--- config.mk ---
export PLATFORM = ihp-sg13g2
export DESIGN_NAME = card_dealer
export DESIGN_NICKNAME = d
export VERILOG_FILES = /design/src/rtl/card_dealer.sv
export SDC_FILE = /design/constraint.sdc
export NUM_CORES = 1
export LEC_CHECK = 0
export ABC_AREA = 0
export BUFFER_PORTS_ARGS = -buffer_cell sg13g2_buf_2
export CAP_MARGIN = 15
export CORE_AREA = 22 22 145 148
export DETAILED_ROUTE_END_ITERATION = 7
export DIE_AREA = 0 0 167 170
export PLACE_DENSITY = 0.85
export REMOVE_ABC_BUFFERS = 1
export SLEW_MARGIN = 20
export SYNTH_ARGS = -nofsm -noshare
export SYNTH_HDL_FRONTEND = slang
export SYNTH_SLANG_ARGS = --single-unit
export TNS_END_PERCENT = 20
--- constraint.sdc ---
create_clock -name i_clk -period 4.8 [get_ports i_clk]
set_input_delay 0.96 -clock i_clk [delete_from_list [all_inputs] [get_ports i_clk]]
set_output_delay 0.96 -clock i_clk [all_outputs]
set_load 0.01 [all_outputs]
--- src/rtl/card_dealer.sv ---
// Single-deck card dealer: arbitrates player/dealer requests and deals
// cards without replacement, using a free-running counter as the draw.
module card_dealer #(
    parameter int DECK_SIZE = 52,
    parameter int IDX_W     = 6
) (
    input  logic             i_clk,
    input  logic             i_reset_n,
    input  logic             i_shuffle,
    input  logic             i_req_player,
    input  logic             i_req_dealer,
    output logic             o_grant_player,
    output logic             o_grant_dealer,
    output logic             o_card_valid,
    output logic [IDX_W-1:0] o_card_index,
    output logic [3:0]       o_card_rank,
    output logic [1:0]       o_card_suit,
    output logic [IDX_W-1:0] o_cards_left,
    output logic             o_deck_empty,
    output logic             o_busy
);

    localparam logic [1:0] S_IDLE    = 2'd0;
    localparam logic [1:0] S_PROBE   = 2'd1;
    localparam logic [1:0] S_DELIVER = 2'd2;

    localparam logic [IDX_W-1:0] LAST_IDX = IDX_W'(DECK_SIZE - 1);
    localparam logic [IDX_W-1:0] FULL     = IDX_W'(DECK_SIZE);
    localparam logic [IDX_W-1:0] ONE      = IDX_W'(1);
    localparam logic [IDX_W-1:0] THIRTEEN = IDX_W'(13);

    logic [1:0]           state;
    logic [IDX_W-1:0]     rnd;
    logic [IDX_W-1:0]     probe;
    logic [IDX_W-1:0]     cards_left;
    logic [DECK_SIZE-1:0] used;
    logic                 last_dealer;
    logic                 win_dealer;
    logic                 pick_dealer;
    logic                 any_req;

    // Returns {suit, rank}; repeated subtraction avoids a divider.
    function automatic logic [5:0] card_of(input logic [IDX_W-1:0] idx);
        logic [IDX_W-1:0] r;
        logic [2:0]       q;
        r = idx;
        q = 3'd0;
        for (int k = 0; k < 4; k++) begin
            if (r >= THIRTEEN) begin
                r = r - THIRTEEN;
                q = q + 3'd1;
            end
        end
        return {q[1:0], 4'(r) + 4'd1};
    endfunction

    assign any_req = i_req_player | i_req_dealer;

    always_comb begin
        pick_dealer = i_req_dealer;
        if (i_req_player && i_req_dealer) begin
            pick_dealer = !last_dealer;
        end
    end

    always_ff @(posedge i_clk or negedge i_reset_n) begin
        if (!i_reset_n) begin
            rnd <= '0;
        end else if (rnd == LAST_IDX) begin
            rnd <= '0;
        end else begin
            rnd <= rnd + ONE;
        end
    end

    always_ff @(posedge i_clk or negedge i_reset_n) begin
        if (!i_reset_n) begin
            state        <= S_IDLE;
            probe        <= '0;
            cards_left   <= FULL;
            used         <= '0;
            last_dealer  <= 1'b1;
            win_dealer   <= 1'b0;
            o_card_index <= '0;
            o_card_rank  <= '0;
            o_card_suit  <= '0;
        end else begin
            if (i_shuffle) begin
                used       <= '0;
                cards_left <= FULL;
            end
            case (state)
                S_IDLE: begin
                    if (!i_shuffle && any_req && cards_left != '0) begin
                        win_dealer <= pick_dealer;
                        probe      <= rnd;
                        state      <= S_PROBE;
                    end
                end
                S_PROBE: begin
                    if (i_shuffle) begin
                        state <= S_IDLE;
                    end else if (!used[probe]) begin
                        used[probe]  <= 1'b1;
                        cards_left   <= cards_left - ONE;
                        o_card_index <= probe;
                        {o_card_suit, o_card_rank} <= card_of(probe);
                        state        <= S_DELIVER;
                    end else if (probe == LAST_IDX) begin
                        probe <= '0;
                    end else begin
                        probe <= probe + ONE;
                    end
                end
                S_DELIVER: begin
                    // A shuffle here already cleared the mask above,
                    // so the delivered card goes back into the deck.
                    last_dealer <= win_dealer;
                    state       <= S_IDLE;
                end
                default: state <= S_IDLE;
            endcase
        end
    end

    assign o_card_valid   = (state == S_DELIVER);
    assign o_grant_player = o_card_valid && !win_dealer;
    assign o_grant_dealer = o_card_valid && win_dealer;
    assign o_cards_left   = cards_left;
    assign o_deck_empty   = (cards_left == '0);
    assign o_busy         = (state == S_PROBE) || (state == S_DELIVER);

endmodule

* Yosys cells after proc, flatten, opt, wreduce, memory -nomap -nowiden *
Index checks and enable logic that the tools add are counted.

word-level totals
  word-level logic and storage cells = 109
  input bits = 5
  output and inout port bits = 23
  register bits = 86

operators by class
  muxes and demuxes = 52
  add/subtract/negate cells = 11
  magnitude comparators = 6
  eq/ne operators = 8
  reduce and logical (&&, ||, !) cells = 18
  bitwise logic cells = 4

operators with widths
  operator             number
  $mux 52              4
  $mux 6               21
  $or 52x52->52        1
  $mux 2               15
  $ge 6x4->1 const B   4
  $sub 6x4->6 const B  3
  $mux 4               4
  $add 6x1->6 const B  2
  $eq 6x6->1 const B   2
  $pmux 6 s2           1
  $lt 6x7->1 const B   1
  $add 2x1->2 const B  3
  $bmux 1 s6           1
  $demux 1 s6          1
  $ge 6x1->1 const B   1
  $logic_and 1x1->1    6
  $logic_not 6->1      1
  $ne 2x2->1 const B   3
  $reduce_bool 6->1    1
  $sub 6x1->6 const B  1
  $add 4x1->4 const B  1
  $mux 1               4
  $pmux 2 s2           1
  $reduce_and 2->1     2
  12 further kinds     15

* Logic depth before layout (Yosys ltp) *
Gate-level depths: netlist of run 1.

  depth in word-level cells = 21
  depth in mapped cells = 12
  gate-level depth less buffers = 8

* Least setup slack after synthesis of run 1 *
No wires, ideal clock.

  path kind = in2reg
  start point = in i_shuffle
  end point = reg probe[1]
  buffers on the path = 2
  cell stages on the path = 7
  slack = 3.077 ns
  library setup time = 0.122 ns
  data arrival time = 1.601 ns
  required time = 4.678 ns
  cell sequence = buf_1 nor2_1 o21ai_1 or2_1 buf_2 inv_2 mux2_1

on the way
  word-level cells in the longest chain between the ends = 5
  elaborated cells on any way between the ends = 6
  classes of those cells = eq/ne (2); reduce/logical (4)

ends and longest elaborated chain
  item                             RTL line  text
  start, declared                  9         input logic i_shuffle,
  $logic_not 1->1                  94        if (!i_shuffle && any_req && cards_left != '0) begin
  $logic_and 1x1->1 (2 in series)  94
  $ne 2x2->1 (no line)             -
  $reduce_and 4->1 (no line) (*)   -
  end signal, assigned             96        probe <= rnd;
  end signal, assigned             112       probe <= probe + ONE;
  end, declared                    34        logic [IDX_W-1:0] probe;

Mark *: on every way between the ends. The rest lies on a longest branch, timed or not.
A chain may end at the register's enable or synchronous reset.

* Worst setup path after layout of run 1 *
  start point = reg probe[1]
  end point = reg cards_left[5] (netlist: o_cards_left[5])

on the way
  word-level cells in the longest chain between the ends = 5

ends and longest elaborated chain
  item                          RTL line  text
  $bmux 1 s6                    103       end else if (!used[probe]) begin
  $mux 1 (implied by the code)  103
  $mux 6                        103
  $mux 6                        101       if (i_shuffle) begin
  $mux 6                        92        case (state)
  end signal, assigned          105       cards_left <= cards_left - ONE;
  end, declared                 35        logic [IDX_W-1:0] cards_left;

No other way between the ends. The select of a mux whose other input is x is not followed.

==> flow_metrics.env, run 1 <==
export IMPL_drt_wl_total_um=16700
export IMPL_r2r_end="o_cards_left[5]"
export IMPL_postCtsSetupBuffers=0
export IMPL_taps=0
export IMPL_seqCellArea_um2=4210
export IMPL_period_share=0.566
export IMPL_use_metal3=0.130
export IMPL_layout_common_cells="dfrbpq_1 (86), a21oi_1 (77), nor2_1 (71)"
export IMPL_clk_path_buf_depth=2
export IMPL_max_stage_delay_ns=0.31
export IMPL_die_y_um=170
export IMPL_start_kind="flop"
export IMPL_reg2reg_depth=14
export IMPL_synth_compound_area_frac=0.138
export IMPL_grt_pass1_wl_um=26800
export IMPL_worstHoldStart="rnd[1]"
export IMPL_postCtsHoldBufs=0
export IMPL_end_kind="flop"
export IMPL_wl_metal2_um=8000
export IMPL_grt_usage=0.0818
export IMPL_crit_arrival_ns=2.92
export IMPL_ant_nets=0
export IMPL_synth_simple_area_share=0.194
export IMPL_drt_pass1_iter_count=4
export IMPL_nFillCells=762
export IMPL_vias_per_cell=6.79
export IMPL_hpwl_um=12700
export IMPL_grt_overflow=0
export IMPL_cts_resized=0
export IMPL_instances_no_fill=618
export IMPL_core_area_um2=15300
export IMPL_path_clk_slew_ns=0.04
export IMPL_htree_levels=4
export IMPL_worstPathCellList="buf_1 > buf_1 > mux4_1 > nand2_1 > a21oi_1 > or3_1 > nor3_2 > buf_1 > buf_1 > buf_1 > buf_1 > buf_1 > nand3_1 > a21oi_1"
export IMPL_metal3WireLength_um=7530
export IMPL_antenna_cells=0
export IMPL_initialDrtViolationCount=225
export IMPL_ys_warn_count=1
export IMPL_cts_buffers=17
export IMPL_p_leak_uw=0.416
export IMPL_gp_congestion=0.517
export IMPL_worstSkewPairLatency_ns=0.34
export IMPL_fin_worst_skew_ns=0.00436
export IMPL_final_common_cell="dfrbpq_1"
export IMPL_placed_cells=591
export IMPL_violations="max-fanout violations"
export IMPL_ff2ff_setup_slack_ns=2.08
export IMPL_synth_cell_type_count=32
export IMPL_final_layout_size_suffix_gt1_frac=0.0841
export IMPL_rows=33
export IMPL_syn_area_per_cell_um2=16.1
export IMPL_wl_per_cell_um=27.0
export IMPL_yosysSeqAreaShare=0.472
export IMPL_grt_max_degree=17
export IMPL_grt_busiest_layer="Metal2"
export IMPL_syn_to_final_growth_pct=6.24
export IMPL_wl_metal4_um=1120
export IMPL_synth_area_um2=8930
export IMPL_stdcell_area_um2=9480
export IMPL_slew_headroom=0.764
export IMPL_crit_fanout=8
export IMPL_via_count=4195
export IMPL_drv_cap=0
export IMPL_die_x_um=167
export IMPL_cts_tree="built"
export IMPL_worst_pin_slew_ns=0.591
export IMPL_fin_crit_ns=2.72
export IMPL_dieArea_um2=28400
export IMPL_grtUsagemetal4=0.00341
export IMPL_holdPathStages=1
export IMPL_drv_fanout=1
export IMPL_critPathMostFrequentCell="buf_1"
export IMPL_rsz0062_at_grt="false"
export IMPL_grt_use_metal2=0.204
export IMPL_critPathBufInv=7
export IMPL_antenna_found_initial=0
export IMPL_critPathKind="flop to flop"
export IMPL_synth_mux_area_frac=0.0838
export IMPL_dpl_instance_area_um2=9040
export IMPL_yosys_register_bits=86
export IMPL_critPathSlowestCell="mux4_1"
export IMPL_drcViolationCount=0
export IMPL_finalSetupTns_ns=0
export IMPL_r2r_start="probe[1]"
export IMPL_synth_xor_area_frac=0.0179
export IMPL_syn_instance_count=555
export IMPL_setup_viol=0
export IMPL_portBuffers=27
export IMPL_root_buffer="buf_4"
export IMPL_fmax_mhz=368
export IMPL_top_level_ports=28
export IMPL_vdd_drop_max_mv=6.28
export IMPL_hold_viol=0
export IMPL_critical_path_top_delay_family="buffers and inverters"
export IMPL_multiInputGateArea_um2=3880
export IMPL_finalMaxSlewViolations=0
export IMPL_clock_sinks=86
export IMPL_grt_pass1_vias=4110
export IMPL_hold_class="flop to flop"
export IMPL_status="finished with violations"
export IMPL_synth_comb_area_leader="simple AND/OR/NAND/NOR gates"
export IMPL_synth_flop_cell="dfrbpq_1"
export IMPL_power_uw=2450
export IMPL_initial_core_util=0.582
export IMPL_nNetsFinal=615
export IMPL_required_ns=5.00
export IMPL_min_to="rnd[1]"
export IMPL_power_density_nw_per_um2=259
## worst max-delay path by stage
stage	startpoint	end	depth (start not counted)	slack, ns
after floorplan	probe[0]	o_card_index[0]	7	1.68
after detailed placement	probe[1]	o_cards_left[5]	14	2.17
after CTS	probe[1]	o_cards_left[5]	14	2.16
after global routing	probe[1]	o_cards_left[5]	14	1.91
after global placement	probe[1]	o_cards_left[5]	14	2.30
final	probe[1]	o_cards_left[5]	14	2.08
## Yosys cell counts, types with 6 or more instances
cell	count	area (um^2)
a21o_1	8	102
inv_1	41	223
mux4_1	12	457
nand2b_1	9	81.6
o21ai_1	31	281
dfrbpq_1	86	4210
xnor2_1	7	102
mux2_1	16	290
nor3_1	9	81.6
and2_1	11	99.8
a22oi_1	10	108
nand3_1	42	381
nand2_1	25	181
buf_1	30	218
nor2b_1	9	81.6
nor2_1	71	515
buf_2	15	136
or2_1	6	54.4
a21oi_1	77	699
## power by group
part | total [uW] | internal, uW | switching [uW]
Sequential | 1170 | 1110 | 58.9
Clock | 448 | 258 | 189
Combinational | 840 | 367 | 473
## metal layers
metal | part of all wire | vias to the layer above
Metal2 | 0.48 | 1912
Metal3 | 0.45 | 204
Metal1 | - | 2075
Metal4 | 0.067 | 4
Metal5 | 0.0016 | -
## metrics by stage
stage                     hold WS, ns  setup WS, ns   util
after floorplan                 0.249          1.68      -
after global placement          0.261          2.30  0.589
after detailed placement        0.266          2.17  0.589
after CTS                       0.278          2.16  0.619
after global routing            0.291          1.91  0.619
final                           0.275          2.08  0.619
## registers in the layout, indices dropped and copies added (netlist names)
register / count
probe: 6
state: 2
o_card_rank: 4
o_card_index: 6
last_dealer: 1
o_card_suit: 2
rnd: 6
o_cards_left: 6
used: 52
win_dealer: 1
## cell type report
type,count,area share
sequential,86,0.444
timing repair buffer,90,0.0741
inverter,44,0.0258
multi-input combinational,371,0.409
clock buffer,17,0.0413
clock inverter,10,0.00574
## kinds of logic after synthesis
| group | count (synthesis) |
|---|---|
| flip-flops | 86 |
| XOR/XNOR | 11 |
| multiplexers | 28 |
| AND/OR/NAND/NOR | 203 |
| buffers and inverters | 98 |
| AO/OA/AOI/OAI | 129 |
No activity file was read; power rests on OpenSTA's default activity.
==> inputs of run 2 (changes only) <==
CORE_AREA = 22 22 151 154   (was 22 22 145 148)
DIE_AREA = 0 0 173 176   (was 0 0 167 170)
PLACE_DENSITY = 0.82   (was 0.85)
clock period = 2.25 ns   (was 4.8 ns; I/O delays follow)
==> run 2 against run 1 <==
Effect of this change:
- the flow still finishes with violations (max-fanout violations)
- sequential power is 110% higher
- setup slack worse by 1.9 ns
- sequential share of layout area is 0.58 points lower
- non-clock buffer count is 9 higher
- design area is 1.4% higher
- routed wire length is 0.80% higher
- global-route usage is 0.53 points lower
- critical path type unchanged
- combinational power is 120% higher
- register-to-register slack worse by 1.9 ns
- worst hold slack worse by 0.0015 ns
- cell count is 1.5% higher
==> flow_metrics.env, run 2 (synthesis results as in run 1) <==
export IMPL_grt_usage=0.0765
export IMPL_drt_wl_total_um=16800
export IMPL_antenna_cells=0
export IMPL_hold_class="flop to flop"
export IMPL_regMostFlops="used"
export IMPL_crit_fanout=8
export IMPL_postCtsHoldBufs=0
export IMPL_cts_buffers=17
export IMPL_wl_per_cell_um=26.8
export IMPL_hold_viol=0
export IMPL_path_clk_slew_ns=0.04
export IMPL_crit_arrival_ns=2.28
export IMPL_worstSkewPairLatency_ns=0.34
export IMPL_violations="max-fanout violations"
export IMPL_clock_sinks=86
export IMPL_final_common_cell="dfrbpq_1"
export IMPL_nNetsFinal=624
export IMPL_clk_path_buf_depth=2
export IMPL_slew_headroom=0.783
export IMPL_power_density_nw_per_um2=550
export IMPL_root_buffer="buf_4"
export IMPL_drt_pass1_iter_count=4
export IMPL_rsz0062_at_grt="false"
export IMPL_nFillCells=867
export IMPL_ant_nets=0
export IMPL_syn_to_final_growth_pct=7.75
export IMPL_finalMaxSlewViolations=0
export IMPL_worst_pin_slew_ns=0.543
export IMPL_setup_viol=0
export IMPL_hpwl_um=13000
export IMPL_largest_register_ffs=52
export IMPL_status="finished with violations"
export IMPL_taps=0
export IMPL_layout_common_cells="dfrbpq_1 (84), a21oi_1 (77), nor2_1 (71)"
export IMPL_cts_tree="built"
export IMPL_grt_pass1_wl_um=27000
export IMPL_top_level_ports=28
export IMPL_postCtsSetupBuffers=0
export IMPL_start_kind="flop"
export IMPL_power_uw=5290
export IMPL_drcViolationCount=0
export IMPL_grt_max_degree=17
export IMPL_vias_per_cell=6.72
export IMPL_fin_worst_skew_ns=0.00562
export IMPL_die_y_um=176
export IMPL_gp_congestion=0.535
export IMPL_drv_fanout=1
export IMPL_initialDrtViolationCount=259
export IMPL_die_x_um=173
export IMPL_dieArea_um2=30400
export IMPL_core_area_um2=16500
export IMPL_initial_core_util=0.540
export IMPL_via_count=4216
export IMPL_stdcell_area_um2=9620
export IMPL_drv_cap=0
export IMPL_portBuffers=27
export IMPL_rows=34
export IMPL_finalWorstSetupSlack_ns=0.173
export IMPL_dpl_instance_area_um2=9170
export IMPL_grt_overflow=0
export IMPL_required_ns=2.46
export IMPL_reg2reg_depth=11
export IMPL_finalSetupTns_ns=0
export IMPL_final_layout_size_suffix_gt1_frac=0.100
export IMPL_grt_pass1_vias=4215
export IMPL_fin_crit_ns=2.08
export IMPL_antenna_found_initial=0
export IMPL_holdPathStages=1
export IMPL_fmax_mhz=481
export IMPL_p_leak_uw=0.483
export IMPL_period_share=0.923
export IMPL_htree_levels=4
export IMPL_vdd_drop_max_mv=18.1
export IMPL_cts_resized=0
export IMPL_critPathKind="flop to flop"
export IMPL_place_ws_ns=0.118
export IMPL_end_kind="flop"
==> run 2: metal layers <==
metal	track usage	up-vias	wire [um]	part of all wire
Metal5	0	-	85	0.0051
Metal1	-	2090	-	-
Metal3	0.117	147	7390	0.44
Metal2	0.197	1969	8370	0.50
Metal4	0.00225	10	958	0.057
==> run 2: final timing paths <==
| check | slack (ns) | to | from |
|---|---|---|---|
| min in group asynchronous | 0.36 | last_dealer | i_reset_n |
| setup / recovery | 0.17 | used[40] | probe[0] |
| hold / removal | 0.27 | rnd[1] | rnd[1] |
| setup reg to reg | 0.17 | used[40] | probe[0] |
| max in group asynchronous | 1.39 | o_card_rank[2] | i_reset_n |
| hold reg to reg | 0.27 | rnd[1] | rnd[1] |
==> run 2: final cells by class <==
type,count,area [um^2],area share
Sequential cell,86,4220,0.438
Multi-Input combinational cell,371,3880,0.403
Timing Repair Buffer,99,833,0.0866
Clock buffer,17,392,0.0408
Inverter,44,245,0.0255
Clock inverter,10,54.4,0.00566
==> run 2: power by group <==
part	switching (uW)	internal, uW
sequential	147	2360
clock	400	549
combinational	991	839
==> run 2: critical path: stages (launching register included) <==
cell and delay (ns):
dfrbpq_2 0.27, buf_4 0.17, buf_1 0.12, mux4_1 0.24, a22oi_1 0.09, a21oi_1 0.13, nor3_2 0.20, buf_1 0.18
buf_1 0.16, buf_1 0.16, nand3_1 0.12, a21oi_1 0.10
==> run 2: per-stage QoR <==
step	hold slack, ns	util	cells
after global placement	0.262	0.554	600
after detailed placement	0.264	0.554	600
final	0.274	0.582	627
after global routing	0.298	0.582	627
after CTS	0.277	0.581	627
after floorplan	0.249	-	501
==> inputs of run 3 (changes only) <==
PLACE_DENSITY = not set   (was 0.82)
PLACE_DENSITY_LB_ADDON = 0.15   (was not set)
==> run 3 against run 2 <==
Effect of this change:
- the flow still finishes with violations (max-fanout violations)
- flip-flop and latch count unchanged
- power increased by 0.32%
- count of clock-buffer cells in the layout unchanged
- design area increased by 0.11%
- clock skew decreased by 0.0013 ns
- routed wire length increased by 4.4%
- largest cell class unchanged
- largest power group unchanged
==> flow_metrics.env, run 3 (synthesis results as in run 1) <==
export IMPL_wl_metal4_um=521
export IMPL_crit_arrival_ns=2.24
export IMPL_p_seq_frac=0.472
export IMPL_worst_pin_slew_ns=0.531
export IMPL_holdPathStages=1
export IMPL_fin_worst_skew_ns=0.00428
export IMPL_initial_core_util=0.540
export IMPL_syn_to_final_growth_pct=7.87
export IMPL_antenna_found_initial=0
export IMPL_worstSkewPairLatency_ns=0.34
export IMPL_drt_wl_total_um=17600
export IMPL_violations="max-fanout violations"
export IMPL_p_sw_uw=1570
export IMPL_cts_buffers=17
export IMPL_final_common_cell="dfrbpq_1"
export IMPL_r2r_start="probe[1]"
export IMPL_fin_crit_ns=2.02
export IMPL_grt_max_degree=17
export IMPL_metal3WireLength_um=7820
export IMPL_gp_congestion=0.519
export IMPL_slew_headroom=0.788
export IMPL_postCtsSetupBuffers=0
export IMPL_grt_overflow=0
export IMPL_clk_path_buf_depth=2
export IMPL_initialDrtViolationCount=212
export IMPL_grt_pass1_vias=4142
export IMPL_largest_register_ffs=52
export IMPL_multiInputGateArea_um2=3880
export IMPL_required_ns=2.47
export IMPL_core_area_um2=16500
export IMPL_swShare=0.296
export IMPL_utilization=0.582
export IMPL_grt_pass1_wl_um=27800
export IMPL_min_to="rnd[1]"
export IMPL_status="finished with violations"
export IMPL_taps=0
export IMPL_wl_metal2_um=9210
export IMPL_p_int_uw=3740
export IMPL_worstHoldStart="rnd[1]"
export IMPL_critPathKind="flop to flop"
export IMPL_vias_per_cell=6.62
export IMPL_pwr_share_clk=0.181
export IMPL_p_leak_uw=0.474
export IMPL_seqCellArea_um2=4210
export IMPL_place_ws_ns=0.168
export IMPL_portBuffers=27
export IMPL_hold_class="flop to flop"
export IMPL_dieArea_um2=30400
export IMPL_combPwrFrac=0.348
export IMPL_top_level_ports=28
export IMPL_end_kind="flop"
export IMPL_antenna_cells=0
export IMPL_root_buffer="buf_4"
export IMPL_clock_sinks=86
export IMPL_layout_common_cells="dfrbpq_1 (85), a21oi_1 (77), nor2_1 (71)"
export IMPL_ant_nets=0
export IMPL_reg2reg_depth=11
export IMPL_start_kind="flop"
export IMPL_fmax_mhz=494
export IMPL_die_y_um=176
export IMPL_vdd_drop_max_mv=7.84
export IMPL_crit_fanout=8
export IMPL_hpwl_um=13400
export IMPL_drv_cap=0
export IMPL_power_density_nw_per_um2=551
export IMPL_htree_levels=4
export IMPL_path_clk_slew_ns=0.04
export IMPL_rsz0062_at_grt="false"
export IMPL_drv_fanout=1
export IMPL_wl_per_cell_um=27.8
export IMPL_nFillCells=901
export IMPL_final_layout_size_suffix_gt1_frac=0.0967
export IMPL_cts_tree="built"
export IMPL_drt_pass1_iter_count=4
export IMPL_setup_viol=0
export IMPL_period_share=0.899
export IMPL_regMostFlops="used"
export IMPL_die_x_um=173
export IMPL_r2r_end="used[16]"
export IMPL_nNetsFinal=628
export IMPL_ff2ff_setup_slack_ns=0.23
export IMPL_rows=34
export IMPL_via_count=4180
export IMPL_grt_usage=0.0796
export IMPL_finalWorstSetupSlack_ns=0.227
export IMPL_drcViolationCount=0
export IMPL_finalMaxSlewViolations=0
export IMPL_hold_viol=0
[run 3: metal layers]
layer   global-route usage  vias to the layer above  part of all wire
Metal3               0.123                      109              0.45
Metal1                   -                     2098                 -
Metal4             0.00360                        2             0.030
Metal5                   0                        -           0.00080
Metal2               0.202                     1971              0.52
[run 3: worst max-delay path: stages (launching register included)]
cell and delay, ns:
dfrbpq_1 0.28, buf_8 0.15, buf_2 0.15, mux4_1 0.18, nand3_1 0.06, nand4_1 0.23, nor3_2 0.13, buf_2 0.17
buf_1 0.15, buf_1 0.19, nand3_1 0.11, a21oi_1 0.10
[run 3: per-stage QoR]
step | instance area (um^2) | instances | hold WS, ns | setup TNS (ns) | total power (uW)
4_1_cts | 9630 | 631 | 0.273 | 0 | 5310
3_5_place_dp | 9180 | 604 | 0.266 | 0 | 4350
2_1_floorplan | 8330 | 501 | 0.249 | -41.43 | 3700
5_1_grt | 9630 | 631 | 0.294 | 0 | 5560
6_report | 9630 | 631 | 0.269 | 0 | 5310
3_3_place_gp | 9180 | 604 | 0.260 | 0 | 4330
[run 3: repair_timing]
action	in CTS	in global routing
hold buffers	0	0
endpoints found under the setup margin	0	3
resized for setup	0	1
[run 3: layout make-up]
| type | instances | share of cell area |
|---|---|---|
| Timing Repair Buffer | 103 | 0.0878 |
| Clock buffer | 17 | 0.0407 |
| Inverter | 44 | 0.0254 |
| Clock inverter | 10 | 0.00565 |
| Sequential cell | 86 | 0.438 |
| Multi-Input combinational cell | 371 | 0.403 |
[run 3: worst max path at each step]
stage	to	slack [ns]	startpoint	cells past startpoint
floorplan	o_card_index[0]	-0.87	probe[0]	7
global placement	used[40]	0.27	probe[0]	11
detailed placement	used[45]	0.17	probe[0]	11
CTS	used[16]	0.16	probe[0]	11
global route	used[24]	0.1	probe[1]	11
finish	used[16]	0.23	probe[1]	11
[run 3: power by group through the flow]
stage | Combinational (uW) | Sequential [uW] | Clock, uW
floorplan | 1040 | 2660 | 0
global placement | 1800 | 2520 | 0
detailed placement | 1830 | 2530 | 0
CTS | 1830 | 2510 | 974
global route | 2010 | 2530 | 1030
finish | 1850 | 2500 | 959
